`src/rtl/move_queue_sequencer.sv`:
```
// move_queue_sequencer
// Buffers upstream move commands in a small FIFO and hands them one at a
// time to a stepper driver using a StepWrite / Waiting handshake. It skips
// zero-length moves, refuses moves into an active endstop, times out a
// driver that never starts, and honours an abort that flushes the queue.
//
// Ports
//   Clock100Mhz   : sole clock, rising edge
//   Reset         : asynchronous, active-low
//   CmdValid/CmdReady, CmdStepCount, CmdFeedRate, CmdDirection : command input
//   Abort         : flush queue and stop issuing
//   FaultClear    : clears LimitFault and TimeoutFault
//   LimitStart/LimitEnd : synchronised endstop levels
//   Waiting       : driver idle (1) / running (0)
//   StepWrite     : start request to the driver
//   StepCount, FeedRate, Direction : move parameters held for the driver
//   Busy          : sequencer active or commands pending
//   QueueLevel    : FIFO occupancy
//   LimitFault, TimeoutFault : sticky fault flags
module move_queue_sequencer #(
  parameter int unsigned DEPTH       = 4,
  parameter int unsigned ACK_TIMEOUT = 1000000,
  localparam int unsigned MOVE_W     = 20,
  localparam int unsigned PTR_W      = $clog2(DEPTH),
  localparam int unsigned LVL_W      = PTR_W + 1
) (
  input  logic              Clock100Mhz,
  input  logic              Reset,
  input  logic              CmdValid,
  output logic              CmdReady,
  input  logic [MOVE_W-1:0] CmdStepCount,
  input  logic [MOVE_W-1:0] CmdFeedRate,
  input  logic              CmdDirection,
  input  logic              Abort,
  input  logic              FaultClear,
  input  logic              LimitStart,
  input  logic              LimitEnd,
  input  logic              Waiting,
  output logic              StepWrite,
  output logic [MOVE_W-1:0] StepCount,
  output logic [MOVE_W-1:0] FeedRate,
  output logic              Direction,
  output logic              Busy,
  output logic [LVL_W-1:0]  QueueLevel,
  output logic              LimitFault,
  output logic              TimeoutFault
);

  localparam int unsigned CNT_W = $clog2(ACK_TIMEOUT + 1);

  typedef struct packed {
    logic [MOVE_W-1:0] step_count;
    logic [MOVE_W-1:0] feed_rate;
    logic              direction;
  } move_cmd_t;

  typedef enum logic [2:0] {
    IDLE  = 3'd0,
    LOAD  = 3'd1,
    ISSUE = 3'd2,
    RUN   = 3'd3,
    DRAIN = 3'd4
  } state_t;

  state_t            state;
  state_t            state_next;

  move_cmd_t         mem [DEPTH];
  move_cmd_t         cmd_in;
  move_cmd_t         head;
  logic [PTR_W-1:0]  wr_ptr;
  logic [PTR_W-1:0]  rd_ptr;
  logic [PTR_W-1:0]  wr_addr;
  logic [LVL_W-1:0]  level;
  logic [CNT_W-1:0]  issue_cnt;

  logic              fifo_empty;
  logic              push;
  logic              pop;
  logic              flush;
  logic              load_en;
  logic              limit_hit;
  logic              limit_set;
  logic              timeout_set;

  assign cmd_in     = '{step_count: CmdStepCount, feed_rate: CmdFeedRate, direction: CmdDirection};
  assign head       = mem[rd_ptr];
  assign fifo_empty = (level == '0);
  assign limit_hit  = head.direction ? LimitEnd : LimitStart;

  // Reset gating keeps the handshake closed while the block is held in reset.
  assign CmdReady   = Reset & (level < LVL_W'(DEPTH)) & ~Abort;
  assign push       = CmdValid & CmdReady;

  // A flush resets both pointers, so a write landing in the same cycle goes to slot 0.
  assign wr_addr    = flush ? '0 : wr_ptr;

  // Decoded from the state register, so reset drops StepWrite without a clock edge.
  assign StepWrite  = (state == ISSUE);
  assign Busy       = (state != IDLE) | ~fifo_empty;
  assign QueueLevel = level;

  // State register.
  always_ff @(posedge Clock100Mhz or negedge Reset) begin
    if (!Reset) begin
      state <= IDLE;
    end else begin
      state <= state_next;
    end
  end

  // Next-state and per-cycle control decode.
  always_comb begin
    state_next  = state;
    pop         = 1'b0;
    load_en     = 1'b0;
    flush       = Abort;
    limit_set   = 1'b0;
    timeout_set = 1'b0;

    case (state)
      IDLE: begin
        if (!Abort && !fifo_empty && Waiting && !LimitFault && !TimeoutFault) begin
          state_next = LOAD;
        end
      end

      LOAD: begin
        if (Abort) begin
          state_next = IDLE;
        end else begin
          pop     = 1'b1;
          load_en = 1'b1;
          if (head.step_count == '0) begin
            state_next = IDLE;
          end else if (limit_hit) begin
            limit_set  = 1'b1;
            state_next = IDLE;
          end else begin
            state_next = ISSUE;
          end
        end
      end

      ISSUE: begin
        if (Abort) begin
          state_next = DRAIN;
        end else if (!Waiting) begin
          state_next = RUN;
        end else if (issue_cnt == CNT_W'(ACK_TIMEOUT - 1)) begin
          // Driver never acknowledged: give up and discard everything queued.
          timeout_set = 1'b1;
          flush       = 1'b1;
          state_next  = IDLE;
        end
      end

      RUN: begin
        if (Abort) begin
          state_next = DRAIN;
        end else if (Waiting) begin
          state_next = IDLE;
        end
      end

      DRAIN: begin
        if (Waiting) begin
          state_next = IDLE;
        end
      end

      default: begin
        state_next = IDLE;
      end
    endcase
  end

  // FIFO storage; contents are don't-care until written.
  always_ff @(posedge Clock100Mhz) begin
    if (push) begin
      mem[wr_addr] <= cmd_in;
    end
  end

  // FIFO pointers and occupancy.
  always_ff @(posedge Clock100Mhz or negedge Reset) begin
    if (!Reset) begin
      wr_ptr <= '0;
      rd_ptr <= '0;
      level  <= '0;
    end else if (flush) begin
      rd_ptr <= '0;
      wr_ptr <= push ? PTR_W'(1) : '0;
      level  <= push ? LVL_W'(1) : '0;
    end else begin
      if (push) begin
        wr_ptr <= wr_ptr + PTR_W'(1);
      end
      if (pop) begin
        rd_ptr <= rd_ptr + PTR_W'(1);
      end
      case ({push, pop})
        2'b10:   level <= level + LVL_W'(1);
        2'b01:   level <= level - LVL_W'(1);
        default: level <= level;
      endcase
    end
  end

  // Cycles spent in ISSUE; restarts from zero on every entry.
  always_ff @(posedge Clock100Mhz or negedge Reset) begin
    if (!Reset) begin
      issue_cnt <= '0;
    end else if (state == ISSUE) begin
      issue_cnt <= issue_cnt + CNT_W'(1);
    end else begin
      issue_cnt <= '0;
    end
  end

  // Move parameters latched at LOAD and held until the next LOAD.
  always_ff @(posedge Clock100Mhz or negedge Reset) begin
    if (!Reset) begin
      StepCount <= '0;
      FeedRate  <= '0;
      Direction <= 1'b0;
    end else if (load_en) begin
      StepCount <= head.step_count;
      FeedRate  <= head.feed_rate;
      Direction <= head.direction;
    end
  end

  // Sticky faults; a set in the same cycle wins over FaultClear.
  always_ff @(posedge Clock100Mhz or negedge Reset) begin
    if (!Reset) begin
      LimitFault   <= 1'b0;
      TimeoutFault <= 1'b0;
    end else begin
      if (limit_set) begin
        LimitFault <= 1'b1;
      end else if (FaultClear) begin
        LimitFault <= 1'b0;
      end
      if (timeout_set) begin
        TimeoutFault <= 1'b1;
      end else if (FaultClear) begin
        TimeoutFault <= 1'b0;
      end
    end
  end

endmodule

```
`config.mk`:
```
export PLATFORM = ihp-sg13g2
export DESIGN_NAME = move_queue_sequencer
export DESIGN_NICKNAME = d
export VERILOG_FILES = /design/src/rtl/move_queue_sequencer.sv
export SDC_FILE = /design/constraint.sdc
export NUM_CORES = 1
export LEC_CHECK = 0
export BUFFER_PORTS_ARGS = -buffer_cell sg13g2_buf_2
export CAP_MARGIN = 25
export CORE_ASPECT_RATIO = 0.75
export CORE_MARGIN = 20
export CORE_UTILIZATION = 60
export CTS_BUF_LIST = sg13g2_buf_2 sg13g2_buf_4 sg13g2_buf_8
export DETAILED_ROUTE_END_ITERATION = 8
export PLACE_DENSITY = 0.84
export SYNTH_ARGS = -nofsm -noshare
export SYNTH_HDL_FRONTEND = slang
export SYNTH_SLANG_ARGS = --single-unit
```
`constraint.sdc`:
```
create_clock -name Clock100Mhz -period 1.8 [get_ports Clock100Mhz]
set_input_delay 0.18 -clock Clock100Mhz [delete_from_list [all_inputs] [get_ports Clock100Mhz]]
set_output_delay 0.18 -clock Clock100Mhz [all_outputs]
set_load 0.01 [all_outputs]
```
==> impl_metrics.tcl, run 1 <==
set metrics [dict create \
    worst_setup_path_start_kind "register" \
    fin_tns_setup_ns 0 \
    grt_pass1_wl_um 61800 \
    critPathCaptureType "register" \
    initial_utilization 0.616 \
    hold_start "FaultClear" \
    core-area_mm2 0.0344 \
    setup_viol 0 \
    syn_avg_cell_area_um2 22.9 \
    wl_per_cell_um 31.3 \
    antenna_found_initial 0 \
    fin_crit_sh 0.928 \
    drive_gt1_frac 0.143 \
    fin_nets 1324 \
    diodes 0 \
    ir_drop_v 0.0108 \
    clock_path_buffers 3 \
    dp_hpwl_um 30500 \
    netlist.area_leader.share 0.547 \
    hold_buffers 0 \
    grt_overflow 0 \
    synthToLayoutAreaGrowth_pct 14.2 \
    path_class "register to register" \
    timing.fmax_ghz 0.598 \
    synthTopCellsByArea "dfrbpq_1 (55%), mux2_1 (14%), mux4_1 (7.4%)" \
    cts_tree "done" \
    synth_area_mm2 0.0212 \
    final_util 0.703 \
    ant_nets 0 \
    yosysMostFrequentCell "dfrbpq_1" \
    die_h_um 203 \
    yosys.area.top_type "dfrbpq_1" \
    vias_per_cell 6.49 \
    worstPathArrival_ns 1.82 \
    maxCapViolCount 0 \
    min_period_ns 1.67 \
    grt_pass1_vias 8622 \
    reg2reg_from "rd_ptr[0]" \
    crit_path_max_incr_delay_ns 0.33 \
    cpMostUsedCell "o21ai_1" \
    cts_num_sinks 237 \
    dieArea_mm2 0.0522 \
    p_leak_nw 798 \
    cp_cell_sequence "buf_8 > buf_2 > mux4_1 > nor4_1 > nand3_1 > o21ai_1 > o21ai_1" \
    worstSkewPairLatency_ns 0.28 \
    n_tap_cell 0 \
    status "finished clean" \
    gp_congestion 0.491 \
    ios 98 \
    synth_cells 926 \
    cts-htree-levels 3 \
    drv_slew 0 \
    ys_seq_elements 237 \
    worstSetupStartpoint "rd_ptr[0]" \
    io_buffers 97 \
    skew_ns 0.00718 \
    maxSlewHeadroom 0.780 \
    synth-main-ff-cell "dfrbpq_1" \
    nFillCells 1448 \
    vias 8283 \
    critPathTopFamily "simple AND/OR/NAND/NOR gates" \
    hold_path_class "input port to register" \
    cp_slowest_cell "mux4_1" \
    yosysUniqueCellTypes 30 \
    route.detailed.drc 0 \
    grt.total_usage 0.100 \
    drt_first_pass_iters 5 \
    rsz0062_at_grt "no" \
    critPathBufInv 2 \
    power_mw 15.4 \
    cts.clk_slew.worst_paths_ns 0.03 \
    synth-seq-area-share 0.547 \
    dieWidth_um 257 \
    drtIter0Drc 443 \
    finalHoldViolations 0 \
    wirelength_um 39900 \
    tightest_slew_ns 0.552 \
    yosys_warnings 1 \
    cts-root-buf "buf_8" \
    cts_buffers 39 \
    drv_fanout 0 \
    powerDensity_mw_per_mm2 637 \
    crit_required_ns 1.95 \
    grt_max_degree 9 \
    critPathMaxFanout 8 \
    num_rows 42 \
    ys_top_cells_by_count "dfrbpq_1 (237), mux2_1 (165), nand4_1 (90), nand2_1 (54), nand3_1 (54)" \
]
==> worst register-to-register path, stage by stage, from the launching register on <==
cell	delay (ns)
dfrbpq_1	0.21
buf_8	0.12
buf_2	0.17
mux4_1	0.33
nor4_1	0.26
nand3_1	0.21
o21ai_1	0.18
o21ai_1	0.06
==> area by class of cell <==
class                      instances  area [um^2]  area share
clock buffer                      42          991      0.0409
inverter                          11         59.9     0.00247
multi-input combinational        595         8380       0.346
sequential                       237        11600       0.479
tie                              164         1190      0.0491
timing repair buffer             227         2000      0.0824
==> repair_timing <==
item,4_1_cts,5_1_grt
setup buffers,0,3
endpoints found under the setup margin,0,131
resized for setup,0,4
==> state kept, by name, indices dropped and copies added (netlist names) <==
signal	cells
TimeoutFault	1
state	3
rd_ptr	2
mem	164
FeedRate	20
issue_cnt	20
wr_ptr	2
Direction	1
LimitFault	1
QueueLevel	3
StepCount	20
==> where the power goes <==
part           total (mW)  internal, mW  switching (mW)
sequential           9.44          8.87           0.576
clock                3.03          1.72            1.31
combinational        2.96          1.69            1.27
==> routing by layer <==
| layer | share of wire | vias to the layer above | wire, um | global-route usage |
|---|---|---|---|---|
| Metal1 | - | 4171 | - | - |
| Metal2 | 0.51 | 3816 | 20500 | 0.243 |
| Metal3 | 0.45 | 291 | 17900 | 0.162 |
| Metal4 | 0.038 | 5 | 1510 | 0.00264 |
| Metal5 | 0.00080 | - | 32 | 0 |
==> cell usage in the layout, fill, tap and decap left out, types with 8 or more instances in the layout <==
master,instances
buf_4,9
inv_1,11
mux4_1,41
xnor2_1,11
buf_1,93
o21ai_1,48
dfrbpq_1,237
nand4_1,90
buf_2,121
and2_1,47
buf_8,46
xor2_1,13
nand3_1,54
nor2_1,30
tiehi,164
nand2_1,53
nor4_1,8
mux2_1,165
==> path summary, 6_finish.rpt <==
kind,endpoint,slack (ns),cells past startpoint
max,LimitFault,0.13,7
min,TimeoutFault,0.06,2
max reg2reg,LimitFault,0.13,7
min reg2reg,TimeoutFault,0.32,2
max in group asynchronous,StepCount[1],0.68,5
min in group asynchronous,FeedRate[2],0.27,2
==> stage by stage <==
step | instances | hold WS [ns] | cell area (um^2) | worst slack [ns]
2_1_floorplan | 1089 | 0.261 | 22400 | 0.422
5_1_grt | 1276 | 0.0332 | 24200 | 0.0227
6_report | 1276 | 0.0640 | 24200 | 0.129
4_1_cts | 1273 | 0.0373 | 24200 | 0.0270
3_5_place_dp | 1231 | 0.309 | 23200 | 0.0572
3_3_place_gp | 1231 | 0.298 | 23200 | 0.139
==> cell families (layout without fill, tap and decap cells) <==
kind of cell,Yosys count,after routing,share of synthesized area
other,1,164,0.000342
AOI/OAI and AO/OA,57,57,0.0252
DFF,237,237,0.547
buffers and inverters,93,280,0.0578
and+or+nand+nor,308,308,0.138
xor gates and xnor gates,24,24,0.0164
muxes,206,206,0.215
Note: power is estimated with default switching activity, not from simulation.
==> inputs of run 2 (changes only) <==
--- a/config.mk
+++ b/config.mk
@@ -7,12 +7,12 @@
 export LEC_CHECK = 0
 export BUFFER_PORTS_ARGS = -buffer_cell sg13g2_buf_2
 export CAP_MARGIN = 25
-export CORE_ASPECT_RATIO = 0.75
+export CORE_ASPECT_RATIO = 1.4
 export CORE_MARGIN = 20
 export CORE_UTILIZATION = 60
-export CTS_BUF_LIST = sg13g2_buf_2 sg13g2_buf_4 sg13g2_buf_8
 export DETAILED_ROUTE_END_ITERATION = 8
 export PLACE_DENSITY = 0.84
+export SKIP_LAST_GASP = 1
 export SYNTH_ARGS = -nofsm -noshare
 export SYNTH_HDL_FRONTEND = slang
 export SYNTH_SLANG_ARGS = --single-unit
==> run 2 against run 1 <==
Sequential share of layout area shrank 1.3 points. Hold slack got worse by 0.021 ns. Total power up 8.9%. First-iteration DRC count is 22% lower. Via count fell by 2.9%. Design area up 2.7%. Register-to-register slack gained 0.02 ns. Cell count down 0.24%. Fmax up 1.1%. Clock-buffer cell count unchanged. Clock skew is 0.0032 ns higher.
==> impl_metrics.tcl, run 2 (synthesized netlist as in run 1, its figures left out) <==
set metrics [dict create \
    drtIter0Drc 345 \
    largest_reg_flops 164 \
    wl_per_cell_um 29.8 \
    synthToLayoutAreaGrowth_pct 17.3 \
    vias_per_cell 6.32 \
    crit_required_ns 1.97 \
    setup_viol 0 \
    dp_hpwl_um 29000 \
    io_buffers 97 \
    wirelength_um 37900 \
    route.detailed.drc 0 \
    maxSlewHeadroom 0.849 \
    finalHoldViolations 0 \
    grt_pass1_vias 8405 \
    cts_buffers 39 \
    grt.total_usage 0.0969 \
    clock_path_buffers 3 \
    ant_nets 0 \
    status "finished clean" \
    ir_drop_v 0.00722 \
    skew_ns 0.0104 \
    nFillCells 1435 \
    num_rows 58 \
    power_mw 16.8 \
    drv_slew 0 \
    dieArea_mm2 0.0522 \
    die_h_um 263 \
    worstPathArrival_ns 1.82 \
    n_tap_cell 0 \
    maxCapViolCount 0 \
    cts_tree "done" \
    cts-root-buf "buf_8" \
    powerDensity_mw_per_mm2 675 \
    p_leak_nw 793 \
    antenna_found_initial 0 \
    regMostFlops "mem" \
    tightest_slew_ns 0.378 \
    grt_max_degree 9 \
    hold_path_class "input port to register" \
    cts.clk_slew.worst_paths_ns 0.02 \
    initial_utilization 0.611 \
    drt_first_pass_iters 4 \
    worstSkewPairLatency_ns 0.29 \
    timing.fmax_ghz 0.605 \
    rsz0062_at_grt "yes" \
    min_period_ns 1.65 \
    ios 98 \
    vias 8039 \
    gp_congestion 0.503 \
    diodes 0 \
    critPathCaptureType "register" \
    fin_crit_sh 0.918 \
    critPathMaxFanout 8 \
    drv_fanout 0 \
    fin_nets 1321 \
    worst_setup_path_start_kind "register" \
    grt_overflow 0 \
    mostFrequentLayoutCells "dfrbpq_1 (237), mux2_1 (165), tiehi (164), buf_2 (110), buf_1 (99)" \
    layout_commonest_cell "dfrbpq_1" \
    cts_num_sinks 237 \
    grt_pass1_wl_um 59500 \
    core-area_mm2 0.0347 \
    drive_gt1_frac 0.136 \
    cts-htree-levels 3 \
    fin_tns_setup_ns 0 \
    path_class "register to register" \
    dieWidth_um 199 \
]
## run 2: cell types whose count changed in the layout (fill, tap and decap cells not counted)
cell / previous run / this run
nand2_1: 53 / 54
buf_1: 93 / 99
nand2_2: 1 / 0
buf_2: 121 / 110
buf_4: 9 / 12
buf_16: 0 / 32
buf_8: 46 / 13
## run 2: final timing paths
path / startpoint / to / cells after the start / slack [ns]
min in group asynchronous: Reset / issue_cnt[5] / 2 / 0.34
worst max-delay path: QueueLevel[2] / mem[0][18] / 9 / 0.15
worst min register to register: StepCount[12] / StepCount[12] / 1 / 0.31
worst max register to register: QueueLevel[2] / mem[0][18] / 9 / 0.15
worst min-delay path: FaultClear / LimitFault / 2 / 0.04
max in group asynchronous: Reset / FeedRate[12] / 5 / 0.60
## run 2: layer usage
layer | up-vias | wire [um] | GRT usage
Metal1 | 4165 | - | -
Metal2 | 3672 | 21000 | 0.255
Metal3 | 199 | 15800 | 0.143
Metal4 | 3 | 1140 | 0.00228
Metal5 | - | 36 | 0
## run 2: layout make-up
cell class / count / area, um^2 / share of cell area
sequential: 237 / 11600 / 0.467
multi-input combinational: 595 / 8380 / 0.337
timing repair buffer: 224 / 1960 / 0.0788
clock buffer: 42 / 1690 / 0.0678
tie: 164 / 1190 / 0.0478
inverter: 11 / 59.9 / 0.00241
## run 2: repair_timing
item / 4_1_cts / 5_1_grt
hold buffers: 0 / 0
setup endpoints to repair: 0 / 90
resized for setup: 0 / 3
setup buffers: 0 / 3
## run 2: power breakdown
part | internal [mW] | total [mW] | switching [mW]
Combinational | 1.66 | 2.87 | 1.21
Clock | 2.98 | 4.48 | 1.49
Sequential | 8.88 | 9.45 | 0.564
Total | 13.5 | 16.8 | 3.27
## run 2: through the flow
stage	utilization	area, um^2	instances	hold slack [ns]	worst slack, ns
final	0.717	24900	1273	0.0432	0.147
after global routing	0.717	24900	1273	0.00202	-0.0165
after CTS	0.715	24800	1270	0.0188	0.0562
after detailed placement	0.667	23200	1228	0.306	0.0797
after global placement	0.667	23200	1228	0.302	0.130
after floorplan	-	22400	1089	0.261	0.422
## run 2: critical path: stages, from the launching register on
cell and delay [ns]:
dfrbpq_1 0.22, nor2_1 0.13, and3_1 0.19, buf_1 0.17, buf_1 0.19, buf_1 0.17
buf_1 0.20, and2_1 0.13, o21ai_1 0.07, nand4_1 0.06
==> inputs of run 3 (changes only) <==
--- a/config.mk
+++ b/config.mk
@@ -8,9 +8,10 @@
 export BUFFER_PORTS_ARGS = -buffer_cell sg13g2_buf_2
 export CAP_MARGIN = 25
 export CORE_ASPECT_RATIO = 1.4
-export CORE_MARGIN = 20
+export CORE_MARGIN = 24
 export CORE_UTILIZATION = 60
 export DETAILED_ROUTE_END_ITERATION = 8
+export GPL_ROUTABILITY_DRIVEN = 1
 export PLACE_DENSITY = 0.84
 export SKIP_LAST_GASP = 1
 export SYNTH_ARGS = -nofsm -noshare
==> run 3 against run 2 <==
Sequential cell count unchanged. Critical path depth decreased by 1. Via count increased by 3.3%. Non-clock buffer count increased by 9. Highest routed layer unchanged. Routed wire length increased by 3.9%.
==> impl_metrics.tcl, run 3 (synthesized netlist as in run 1, its figures left out) <==
set metrics [dict create \
    route.detailed.drc 0 \
    die_h_um 271 \
    vias 8302 \
    grt_pass1_wl_um 60500 \
    maxCapViolCount 0 \
    drv_slew 0 \
    diodes 0 \
    place_area_mm2 0.0233 \
    grt_overflow 0 \
    fin_crit_sh 0.943 \
    critPathMaxFanout 8 \
    num_rows 58 \
    antenna_found_initial 0 \
    place_ws_ns 0.0479 \
    layout_commonest_cell "dfrbpq_1" \
    whs_ns 0.0403 \
    grt_pass1_vias 8432 \
    gp_congestion 0.494 \
    powerDensity_mw_per_mm2 673 \
    fin_tns_setup_ns 0 \
    drt_first_pass_iters 5 \
    wl_per_cell_um 30.7 \
    min_period_ns 1.70 \
    maxSlewHeadroom 0.840 \
    skew_ns 0.0104 \
    hold_buffers 0 \
    wirelength_um 39400 \
    path_class "register to register" \
    io_buffers 97 \
    drv_fanout 0 \
    cts_tree "done" \
    grt.total_usage 0.0930 \
    place_inst 1238 \
    clock_path_buffers 3 \
    finalHoldViolations 0 \
    cts_buffers 39 \
    rsz0062_at_grt "no" \
    dieWidth_um 207 \
    ir_drop_v 0.00757 \
    hold_path_class "input port to register" \
    n_tap_cell 0 \
    drive_gt1_frac 0.137 \
    worst_setup_path_start_kind "register" \
    cts_num_sinks 237 \
    status "finished clean" \
    timing.fmax_ghz 0.589 \
    fin_nets 1330 \
    critPathCaptureType "register" \
    final_util 0.718 \
    dp_hpwl_um 29900 \
    cts-htree-levels 3 \
    initial_utilization 0.609 \
    fin_ws_ns 0.103 \
    regMostFlops "mem" \
    crit_required_ns 1.97 \
    largest_reg_flops 164 \
    worstSkewPairLatency_ns 0.29 \
    mostFrequentLayoutCells "dfrbpq_1 (237), mux2_1 (165), tiehi (164), buf_2 (111), buf_1 (106)" \
    setup_viol 0 \
    ant_nets 0 \
    vias_per_cell 6.48 \
    grt_max_degree 9 \
    p_leak_nw 793 \
    cts-root-buf "buf_8" \
    final_cell_area_mm2 0.0250 \
    core-area_mm2 0.0348 \
    final-instance-count-excl-fill 1282 \
    ios 98 \
    power_mw 16.8 \
    worstPathArrival_ns 1.86 \
    drtIter0Drc 540 \
    synthToLayoutAreaGrowth_pct 17.9 \
    tightest_slew_ns 0.402 \
    dieArea_mm2 0.0560 \
    cts.clk_slew.worst_paths_ns 0.02 \
]
-- run 3: path summary, 6_finish.rpt --
path                            slack (ns)  cells past startpoint             to          start
worst max register to register        0.10                      8      rd_ptr[0]  issue_cnt[16]
max in group asynchronous             0.84                      4  StepCount[17]          Reset
worst max-delay path                  0.10                      8      rd_ptr[0]  issue_cnt[16]
min in group asynchronous             0.40                      2   StepCount[5]          Reset
worst min register to register        0.31                      2     LimitFault     LimitFault
worst min-delay path                  0.04                      2     LimitFault     FaultClear
-- run 3: layout make-up --
type / instances / area, um^2
Multi-Input combinational cell: 595 / 8380
Fill cell: 1450 / 9820
Clock buffer: 42 / 1690
Timing Repair Buffer: 233 / 2090
Sequential cell: 237 / 11600
Tie cell: 164 / 1190
Inverter: 11 / 59.9
-- run 3: timing repair --
| action | 4_1_cts | 5_1_grt |
|---|---|---|
| pin swaps | 0 | 2 |
| gates cloned | 0 | 0 |
| setup buffers | 1 | 1 |
| gates resized for setup | 0 | 3 |
| endpoints found under the setup margin | 6 | 32 |
-- run 3: power breakdown --
| part | total (mW) | internal (mW) | switching, mW |
|---|---|---|---|
| Clock | 4.48 | 2.98 | 1.50 |
| Sequential | 9.45 | 8.88 | 0.563 |
| Combinational | 2.91 | 1.67 | 1.23 |
| Total | 16.8 | 13.5 | 3.30 |
-- run 3: critical path, stage by stage, from the launching register on --
cell and delay [ns]:
dfrbpq_1 0.22, nand3_1 0.21, nor4_2 0.26, nand4_1 0.19, buf_2 0.18, buf_2 0.12, buf_1 0.17, nand2_1 0.16
nor2_1 0.07
-- run 3: routing by layer --
layer / up-vias / wire [um] / global-route usage
Metal1: 4188 / - / -
Metal2: 3754 / 21400 / 0.247
Metal3: 354 / 15800 / 0.133
Metal4: 6 / 2200 / 0.00336
Metal5: - / 27 / 0
